File: config.mk
export PLATFORM = ihp-sg13g2
export DESIGN_NAME = rggen_bus_initiator
export DESIGN_NICKNAME = d
export VERILOG_FILES = /design/src/rtl/rggen_rtl_pkg.sv /design/src/rtl/rggen_bus_timer.sv /design/src/rtl/rggen_bus_initiator.sv
export SDC_FILE = /design/constraint.sdc
export NUM_CORES = 1
export LEC_CHECK = 0
export BUFFER_PORTS_ARGS = -buffer_cell sg13g2_buf_2
export CORE_MARGIN = 25
export CORE_UTILIZATION = 32
export CTS_CLUSTER_DIAMETER = 60
export DETAILED_ROUTE_END_ITERATION = 16
export GPL_ROUTABILITY_DRIVEN = 0
export GPL_TIMING_DRIVEN = 0
export PLACE_DENSITY = 0.64
export SETUP_SLACK_MARGIN = 0.3
export SYNTH_ARGS = -nofsm -noshare
export SYNTH_HDL_FRONTEND = slang
export SYNTH_SLANG_ARGS = --single-unit
File: constraint.sdc
create_clock -name i_clk -period 2.8 [get_ports i_clk]
set_clock_uncertainty 0.2 [all_clocks]
set_input_delay 0.42 -clock i_clk [delete_from_list [all_inputs] [get_ports i_clk]]
set_output_delay 0.42 -clock i_clk [all_outputs]
set_load 0.05 [all_outputs]
File: src/rtl/rggen_rtl_pkg.sv
// Shared rggen register-bus types: access/status encodings, access bit
// positions, initiator FSM states and the timeout counter width helper.
// No ports; imported by the initiator and its timer.
package rggen_rtl_pkg;

   // Bit 0 of an access selects data direction (0 = read), bit 1 marks
   // whether the access expects a response (0 = posted).
   localparam int RGGEN_ACCESS_DATA_BIT       = 0;
   localparam int RGGEN_ACCESS_NON_POSTED_BIT = 1;

   typedef enum logic [1:0] {
      RGGEN_POSTED_WRITE = 2'b01,
      RGGEN_READ         = 2'b10,
      RGGEN_WRITE        = 2'b11
   } rggen_access;

   typedef enum logic [1:0] {
      RGGEN_OKAY         = 2'b00,
      RGGEN_EXOKAY       = 2'b01,
      RGGEN_SLAVE_ERROR  = 2'b10,
      RGGEN_DECODE_ERROR = 2'b11
   } rggen_status;

   typedef enum logic [1:0] {
      IDLE = 2'b00,
      BUS  = 2'b01,
      RSP  = 2'b10
   } rggen_initiator_state;

   // Counter width able to hold 0..timeout, never narrower than one bit.
   function automatic int rggen_timer_width(int timeout);
      int w;
      w = $clog2(timeout + 1);
      return (w < 1) ? 1 : w;
   endfunction

endpackage

File: src/rtl/rggen_bus_timer.sv
// Bus wait timer: counts enabled cycles, flags expiry on the TIMEOUT-th one.
// Latency: o_expire is combinational in the cycle the count would reach TIMEOUT.
// Backpressure: none; i_clear dominates, TIMEOUT=0 ties o_expire low.
// Ports: i_clk/i_rst_n clock and async reset, i_clear zeroes the count,
//        i_enable counts this cycle, o_expire timeout reached this cycle.
module rggen_bus_timer
   import rggen_rtl_pkg::*;
#(
   parameter int TIMEOUT = 0
) (
   input  logic i_clk,
   input  logic i_rst_n,
   input  logic i_clear,
   input  logic i_enable,
   output logic o_expire
);

   if (TIMEOUT == 0) begin : g_no_timer
      logic unused_inputs;
      assign unused_inputs = ^{i_clk, i_rst_n, i_clear, i_enable};
      assign o_expire      = 1'b0;
   end else begin : g_timer
      localparam int W = rggen_timer_width(TIMEOUT);

      logic [W-1:0] count_q;
      logic [W-1:0] count_d;

      // The cycle holding count TIMEOUT-1 is the TIMEOUT-th waiting cycle.
      assign o_expire = i_enable && (count_q == W'(TIMEOUT - 1));

      always_comb begin
         count_d = count_q;
         if (i_clear) begin
            count_d = '0;
         end else if (i_enable && !o_expire) begin
            count_d = count_q + 1'b1;
         end
      end

      always_ff @(posedge i_clk or negedge i_rst_n) begin
         if (!i_rst_n) begin
            count_q <= '0;
         end else begin
            count_q <= count_d;
         end
      end
   end

endmodule

File: src/rtl/rggen_bus_initiator.sv
// Register-bus initiator: one command -> one bus transaction -> one response.
// Latency: bus request the cycle after accept, response the cycle after bus ready.
// Backpressure: o_cmd_ready only in IDLE; response held until i_rsp_ready.
// Ports: i_cmd_* host command channel, o_rsp_*/i_rsp_ready response channel,
//        o_bus_*/i_bus_* register-bus request and completion.
module rggen_bus_initiator
   import rggen_rtl_pkg::*;
#(
   parameter int ADDRESS_WIDTH = 16,
   parameter int BUS_WIDTH     = 32,
   parameter int TIMEOUT       = 0
) (
   input  logic                     i_clk,
   input  logic                     i_rst_n,
   input  logic                     i_cmd_valid,
   output logic                     o_cmd_ready,
   input  logic [1:0]               i_cmd_access,
   input  logic [ADDRESS_WIDTH-1:0] i_cmd_address,
   input  logic [BUS_WIDTH-1:0]     i_cmd_write_data,
   input  logic [BUS_WIDTH/8-1:0]   i_cmd_strobe,
   output logic                     o_rsp_valid,
   input  logic                     i_rsp_ready,
   output logic [1:0]               o_rsp_status,
   output logic [BUS_WIDTH-1:0]     o_rsp_read_data,
   output logic                     o_bus_valid,
   output logic [1:0]               o_bus_access,
   output logic [ADDRESS_WIDTH-1:0] o_bus_address,
   output logic [BUS_WIDTH-1:0]     o_bus_write_data,
   output logic [BUS_WIDTH/8-1:0]   o_bus_strobe,
   input  logic                     i_bus_ready,
   input  logic [1:0]               i_bus_status,
   input  logic [BUS_WIDTH-1:0]     i_bus_read_data
);

   rggen_initiator_state state_q, state_d;

   logic [1:0]               access_q,  access_d;
   logic [ADDRESS_WIDTH-1:0] address_q, address_d;
   logic [BUS_WIDTH-1:0]     wdata_q,   wdata_d;
   logic [BUS_WIDTH/8-1:0]   strobe_q,  strobe_d;
   logic [1:0]               status_q,  status_d;
   logic [BUS_WIDTH-1:0]     rdata_q,   rdata_d;

   logic timer_clear;
   logic timer_enable;
   logic timer_expire;

   rggen_bus_timer #(
      .TIMEOUT (TIMEOUT)
   ) u_timer (
      .i_clk    (i_clk),
      .i_rst_n  (i_rst_n),
      .i_clear  (timer_clear),
      .i_enable (timer_enable),
      .o_expire (timer_expire)
   );

   always_comb begin
      state_d      = state_q;
      access_d     = access_q;
      address_d    = address_q;
      wdata_d      = wdata_q;
      strobe_d     = strobe_q;
      status_d     = status_q;
      rdata_d      = rdata_q;
      o_cmd_ready  = 1'b0;
      o_bus_valid  = 1'b0;
      o_rsp_valid  = 1'b0;
      // Held clear outside BUS so every entry to BUS starts from zero.
      timer_clear  = 1'b1;
      timer_enable = 1'b0;

      case (state_q)
         IDLE: begin
            o_cmd_ready = 1'b1;
            if (i_cmd_valid) begin
               access_d  = i_cmd_access;
               address_d = i_cmd_address;
               wdata_d   = i_cmd_write_data;
               strobe_d  = i_cmd_strobe;
               if (i_cmd_access == 2'b00) begin
                  // Illegal access: answer with an error, never touch the bus.
                  status_d = RGGEN_SLAVE_ERROR;
                  rdata_d  = '0;
                  state_d  = RSP;
               end else begin
                  state_d  = BUS;
               end
            end
         end
         BUS: begin
            o_bus_valid  = 1'b1;
            timer_clear  = 1'b0;
            timer_enable = !i_bus_ready;
            // Ready is checked first so a completion in the expiry cycle wins.
            if (i_bus_ready) begin
               status_d = i_bus_status;
               rdata_d  = access_q[RGGEN_ACCESS_DATA_BIT] ? '0 : i_bus_read_data;
               state_d  = access_q[RGGEN_ACCESS_NON_POSTED_BIT] ? RSP : IDLE;
            end else if (timer_expire) begin
               status_d = RGGEN_SLAVE_ERROR;
               rdata_d  = '0;
               state_d  = access_q[RGGEN_ACCESS_NON_POSTED_BIT] ? RSP : IDLE;
            end
         end
         RSP: begin
            o_rsp_valid = 1'b1;
            if (i_rsp_ready) begin
               state_d = IDLE;
            end
         end
         default: state_d = IDLE;
      endcase
   end

   always_ff @(posedge i_clk or negedge i_rst_n) begin
      if (!i_rst_n) begin
         state_q   <= IDLE;
         access_q  <= '0;
         address_q <= '0;
         wdata_q   <= '0;
         strobe_q  <= '0;
         status_q  <= '0;
         rdata_q   <= '0;
      end else begin
         state_q   <= state_d;
         access_q  <= access_d;
         address_q <= address_d;
         wdata_q   <= wdata_d;
         strobe_q  <= strobe_d;
         status_q  <= status_d;
         rdata_q   <= rdata_d;
      end
   end

   assign o_bus_access     = access_q;
   assign o_bus_address    = address_q;
   assign o_bus_write_data = wdata_q;
   assign o_bus_strobe     = strobe_q;
   assign o_rsp_status     = status_q;
   assign o_rsp_read_data  = rdata_q;

endmodule

==> results of run 1 <==
## kinds of logic (layout without fill, tap and decap cells)
group / Yosys count / count (layout) / share of synthesized area (%)
buffers and inverters: 101 / 354 / 10.8
multiplexers: 54 / 54 / 12.4
AND/OR/NAND/NOR: 111 / 111 / 14.3
flip-flops: 90 / 90 / 55.7
AO/OA/AOI/OAI: 39 / 39 / 6.85
## power by group through the flow
stage / Combinational, mW / Sequential (mW) / Clock (mW)
floorplan: 0.941 / 3.76 / 0
global placement: 2.69 / 2.81 / 0
detailed placement: 2.80 / 2.82 / 0
CTS: 2.80 / 2.82 / 1.29
global route: 2.94 / 2.87 / 1.34
finish: 2.76 / 2.81 / 1.27
## critical path: cells and delay by family (launching register included)
family | cells | cell delay [ps]
AND/OR/NAND/NOR | 2 | 230
flip-flops | 1 | 170
buffers and inverters | 7 | 1230
multiplexers | 1 | 220
## flip-flops by register name, summed over array words and instances (netlist names)
name              cells
state_q               2
o_rsp_read_data      32
o_bus_strobe          4
o_bus_address        16
o_bus_write_data     32
o_bus_access          2
o_rsp_status          2
## cell type report
type / count / area (um^2) / area share (%)
Clock inverter: 6 / 32.7 / 0.305
Sequential cell: 90 / 4410 / 41.2
Clock buffer: 17 / 749 / 7.00
Timing Repair Buffer: 230 / 2000 / 18.7
Inverter: 65 / 354 / 3.31
Multi-Input combinational cell: 204 / 2650 / 24.8
Buffer: 36 / 504 / 4.71
## per-layer routing
metal,up-vias,GRT usage (%),share of wire (%)
Metal4,0,0,0.87
Metal2,1633,16.7,55
Metal1,1921,-,-
Metal5,-,0,0
Metal3,37,10.6,44
## final timing paths
| path | cells past startpoint | to | slack [ps] |
|---|---|---|---|
| worst min-delay path | 2 | o_bus_write_data[6]$_DFFE_PN0P_ | 110 |
| max in group asynchronous | 4 | o_rsp_read_data[23]$_DFFE_PN0P_ | 1530 |
| worst min register to register | 1 | o_bus_write_data[18]$_DFFE_PN0P_ | 110 |
| worst max-delay path | 10 | o_bus_write_data[0]$_DFFE_PN0P_ | 630 |
| min in group asynchronous | 2 | o_bus_write_data[9]$_DFFE_PN0P_ | 230 |
| worst max register to register | 10 | o_bus_write_data[0]$_DFFE_PN0P_ | 630 |
## metrics by stage
step                      worst slack (ps)  cells  cell area, um^2  utilization (%)  total power, mW
after floorplan                       1270    395             7920                -             4.70
after global placement                 790    577             9570             39.5             5.50
after detailed placement               314    625             9920             40.9             5.62
after CTS                              589    648            10700             44.1             6.91
after global routing                   482    648            10700             44.1             7.15
final                                  630    648            10700             44.1             6.83
## cells in the mapped netlist
library cell,count
nor2b_2,2
o21ai_1,2
nand2b_1,5
and2_1,33
a221oi_1,34
buf_16,5
nor3_1,32
buf_4,1
buf_2,7
or3_1,32
nand3b_1,1
inv_1,65
a22oi_1,2
a21oi_1,1
buf_1,21
nor2b_1,3
dfrbpq_1,90
nor2_1,3
buf_8,2
mux2_1,54
==> qor.txt, run 1 <==
Clock Pin Slew Worst Setup and Hold Paths: 30 ps
initial antenna violation count: 0
FF+latch count, synth: 90
Root Buffer: buf_8
commonest non-fill, non-tap cells in the layout: 189 x buf_2, 90 x dfrbpq_1, 71 x inv_1
post-synth top area cell: dfrbpq_1
IO Port Bufs: 182
Mean Syn Cell Area: 20.0 um^2
sw frac: 34.6%
Core Area: 24300 um^2
Seq pwr share: 41.1%
Skew-Pair Late Insertion Delay: 300 ps
top-area cell type share of the netlist area: 55.7%
sequential area share after synthesis: 55.7%
clock buffer depth: 2
total track usage: 6.66%
sw power: 2.36 mW
post-synth design cell area: 7920 um^2
DRT Pass-1 Iters: 4
hold wc startpoint: i_cmd_write_data[6]
slowest CP cell: buf_1
fill count: 1463
Metal4 Wirelength: 183 um
failing checks: max-fanout violations
Post CTS Setup Buffer Count: 0
starting density of the core: 32.7%
CTS buffer count: 17
endpoints failing setup: 0
unique cell type count in the Yosys netlist: 20
post-DP HPWL: 17.4 mm
most common cell after layout, fill and taps aside: buf_2
Hold WS: 111 ps
status: finished, violations left
Initial DRC Count: 179
Worst Path Required: 2780 ps
Die Span X: 207 um
n_diodes: 0
Max Freq: 0.461 GHz
TritonCTS clock tree: done
worst IR drop on VDD: 6690 uV
pwr dens: 639 nW/um^2
clock power share: 18.5%
Critical Path Sink Type: flip-flop
YS warnings: 1
area delta synth->final: 35.1%
H-Tree Depth: 4
final layout net count: 737
min Tclk post-route: 2170 ps
total clock sinks: 90
vias in the first global route: 4049
die height: 207 um
max-fanout violation count: 1
crit path launch type: flip-flop
drt total wl: 21.0 mm
Leak: 923 nW
Post-CTS Hold Buffers: 0
CP Class: flip-flop to flip-flop
GRT overflow: 0
CP arrival: 2150 ps
worst slew pin tran: 518 ps
# DRC: 0
antenna-violating nets left: 0
share of cells above drive strength 1: 33.3%
hold crit path type: input pin to flip-flop
syn nets: 488
relative slew slack: 79.3%
row count: 41
Final Max Slew Viols: 0
Well Taps: 0
post-CTS resize count: 0
via count: 3591
Area contributors post-synth: dfrbpq_1 56%, mux2_1 12%, a221oi_1 6.2%, or3_1 5.1%, inv_1 4.5%
Avg WL per Cell: 32.4 um
cell-internal power: 4.47 mW
final hold violation count: 0
Metal2 wire length: 11.5 mm
largest net degree at the start of global routing: 17
first-pass GRT wire length: 31.0 mm
RSZ-0062 raised after global routing: no
crit-path max FO: 8
Cells after Synth: 395
reg2reg start: state_q[0]$_DFFE_PN0P_
most used cell, CP: buf_1
combinational fraction of design power: 40.4%
I/O pins: 184
Final period util: 77.5%
Final TNS setup: 0 ps
crit-path cells: buf_4 > nor2b_2 > buf_8 > buf_1 > nor2b_2 > buf_8 > buf_1 > buf_16 > buf_1 > mux2_1
max-cap violation count: 0
Critical path origin: state_q[0]$_DFFE_PN0P_
routed wl Metal3: 9.29 mm
die area: 43000 um^2
worst stage delay on the critical path: 400 ps
Vias/cell: 5.54
(Power assumes the default switching activity.)
==> run 2: changes to the inputs <==
--- a/config.mk
+++ b/config.mk
@@ -5,6 +5,7 @@
 export SDC_FILE = /design/constraint.sdc
 export NUM_CORES = 1
 export LEC_CHECK = 0
+export ABC_AREA = 1
 export BUFFER_PORTS_ARGS = -buffer_cell sg13g2_buf_2
 export CORE_MARGIN = 25
 export CORE_UTILIZATION = 32
@@ -12,7 +13,7 @@
 export DETAILED_ROUTE_END_ITERATION = 16
 export GPL_ROUTABILITY_DRIVEN = 0
 export GPL_TIMING_DRIVEN = 0
-export PLACE_DENSITY = 0.64
+export PLACE_DENSITY = 0.67
 export SETUP_SLACK_MARGIN = 0.3
 export SYNTH_ARGS = -nofsm -noshare
 export SYNTH_HDL_FRONTEND = slang
==> constraint.sdc (replaced) <==
create_clock -name i_clk -period 1.9 [get_ports i_clk]
set_clock_uncertainty 0.2 [all_clocks]
set_input_delay 0.285 -clock i_clk [delete_from_list [all_inputs] [get_ports i_clk]]
set_output_delay 0.285 -clock i_clk [all_outputs]
set_load 0.05 [all_outputs]
==> run 2 against run 1 <==
  * The flow still finishes with violations (max-fanout violations)
  * First-iteration DRC count up 1.1%
  * Global-route usage up 0.21 points
  * Setup slack lost 260 ps
  * Cell area is 3.5% higher
  * Critical path depth unchanged
  * Area after synthesis is 6.7% lower
  * Routed wire length grew 0.11%
  * Sequential share of layout area shrank 1.4 points
  * Count of clock-buffer cells in the layout did not move
  * Critical path type is now input pin to flip-flop
  * Critical endpoint is now o_rsp_read_data[11]$_DFFE_PN0P_
==> qor.txt, run 2 <==
DRT Pass-1 Iters: 4
post-synth design cell area: 7390 um^2
worst stage delay on the critical path: 370 ps
worst IR drop on VDD: 10400 uV
Vias/cell: 5.30
Avg WL per Cell: 31.7 um
Reg-to-Reg End: o_rsp_status[0]$_DFFE_PN0P_
die area: 40800 um^2
post-DP HPWL: 16.5 mm
vias in the first global route: 3930
most common cell after layout, fill and taps aside: buf_2
final layout net count: 752
crit-path max FO: 8
Area contributors post-synth: dfrbpq_1 60%, mux2_1 13%, nand2_2 9.4%, nand3_1 4.5%, nor3_1 4.1%
Final TNS setup: 0 ps
endpoints failing setup: 0
IO Port Bufs: 183
total power: 10.3 mW
Critical Path Sink Type: flip-flop
n_diodes: 0
relative slew slack: 89.7%
reg2reg start: state_q[1]$_DFFE_PN0P_
R2R depth: 10
Final Max Slew Viols: 0
Cells after Synth: 360
Initial DRC Count: 181
largest net degree at the start of global routing: 17
pwr dens: 926 nW/um^2
final hold violation count: 0
Clock Pin Slew Worst Setup and Hold Paths: 30 ps
TritonCTS clock tree: done
top_reg_cell synth: dfrbpq_1
total clock sinks: 90
commonest non-fill, non-tap cells in the layout: 196 x buf_2, 90 x dfrbpq_1, 64 x nand2_2
CP bufs+invs: 6
FF+latch count, synth: 90
slowest CP cell: dlygate4sd3_1
crit path launch type: input pin
failing checks: max-fanout violations
worst slew pin tran: 259 ps
max-cap violation count: 0
Mean Syn Cell Area: 20.5 um^2
crit-path cells: dlygate4sd3_1 > buf_2 > inv_4 > nand2_2 > a21oi_2 > buf_8 > buf_1 > buf_1 > nand3_1 > nand2_2
most frequent cells after synthesis: 90 x dfrbpq_1, 64 x nand2_2, 52 x mux2_1, 37 x nand3_1
Final Core Density: 49.7%
Die Span X: 202 um
syn nets: 453
GRT overflow: 0
min Tclk post-route: 1530 ps
Core Area: 22300 um^2
Hold EP: o_rsp_read_data[1]$_DFFE_PN0P_
row count: 39
Max Freq: 0.655 GHz
I/O pins: 184
Hold Path Stages: 5
unique cell type count in the Yosys netlist: 22
CP arrival: 1500 ps
area delta synth->final: 49.9%
hold crit path type: input pin to flip-flop
Post-Place Worst Slack: 24.7 ps
Skew-Pair Late Insertion Delay: 290 ps
clock buffer depth: 2
hold wc startpoint: i_bus_read_data[1]
drt total wl: 21.0 mm
initial antenna violation count: 0
# DRC: 0
starting density of the core: 33.1%
antenna-violating nets left: 0
YS warnings: 1
CP Class: input pin to flip-flop
crit-path leading delay family: buffers and inverters
via count: 3513
Leak: 797 nW
post-synth top area cell: dfrbpq_1
share of cells above drive strength 1: 44.6%
Final WS setup: 374 ps
dpl cells: 580
final non-filler cell total: 663
total track usage: 6.87%
count leader, synth: dfrbpq_1
die height: 202 um
CTS buffer count: 17
sequential area share after synthesis: 59.7%
r2r setup slk: 410 ps
top-area cell type share of the netlist area: 59.7%
first-pass GRT wire length: 31.1 mm
Root Buffer: buf_8
Final period util: 80.3%
status: finished, violations left
RSZ-0062 raised after global routing: yes
Worst Path Required: 1880 ps
max-fanout violation count: 1
Well Taps: 0
H-Tree Depth: 4
## run 2: timing repair
item | 4_1_cts | 5_1_grt
pin swaps | 0 | 2
setup buffers | 3 | 2
hold buffers | 55 | 0
gates resized for setup | 4 | 6
hold endpoints to repair | 55 | 0
endpoints found under the setup margin | 55 | 68
## run 2: cell families after synthesis
| family | synth area share, % |
|---|---|
| mux | 12.8 |
| buf+inv | 6.63 |
| flops | 59.7 |
| simple gates | 20.5 |
| compound gates | 0.442 |
## run 2: worst max-delay path by stage
stage,start,end,slack (ps),depth (start not counted)
5_1_grt,state_q[1]$_DFFE_PN0P_,o_rsp_read_data[26]$_DFFE_PN0P_,290,10
3_5_place_dp,i_rst_n,o_bus_write_data[12]$_DFFE_PN0P_,20,6
3_3_place_gp,i_rst_n,o_rsp_read_data[21]$_DFFE_PN0P_,40,1
6_report,i_cmd_access[1],o_rsp_read_data[11]$_DFFE_PN0P_,370,10
2_1_floorplan,state_q[0]$_DFFE_PN0P_,o_bus_address[10]$_DFFE_PN0P_,680,5
4_1_cts,state_q[1]$_DFFE_PN0P_,o_bus_write_data[14]$_DFFE_PN0P_,320,7
## run 2: routing by layer
metal / vias up / global-route usage [%] / wire length, um / share of wire [%]
Metal5: - / 0 / 0 / 0
Metal4: 0 / 0.222 / 425 / 2.0
Metal3: 31 / 10.5 / 8950 / 43
Metal2: 1626 / 17.6 / 11600 / 55
Metal1: 1856 / - / - / -
## run 2: cell type report
cell class,count,area [um^2]
Sequential cell,90,4410
Buffer,23,263
Multi-Input combinational cell,210,2490
Clock inverter,6,32.7
Timing Repair Buffer,280,2910
Inverter,37,227
Fill cell,1268,11200
Clock buffer,17,749
## run 2: power breakdown
part | switching [mW] | internal [mW]
clock network | 0.601 | 1.27
registers | 0.340 | 3.81
logic | 2.74 | 1.50
## run 2: worst reg2reg max path, stage by stage, from the launching register on
cell and delay (ps):
dfrbpq_1 230, nor3_1 170, nor2_2 60, buf_4 80
buf_2 120, nand2_2 60, buf_1 100, buf_8 90
buf_2 150, nand2_2 70, nand2_2 30
## run 2: stage by stage
step | hold WS (ps) | cell area [um^2]
floorplan | 182 | 7390
global placement | 76.3 | 9050
detailed placement | 78.2 | 9320
CTS | 23.7 | 11000
global route | 37.3 | 11100
finish | 42.7 | 11100
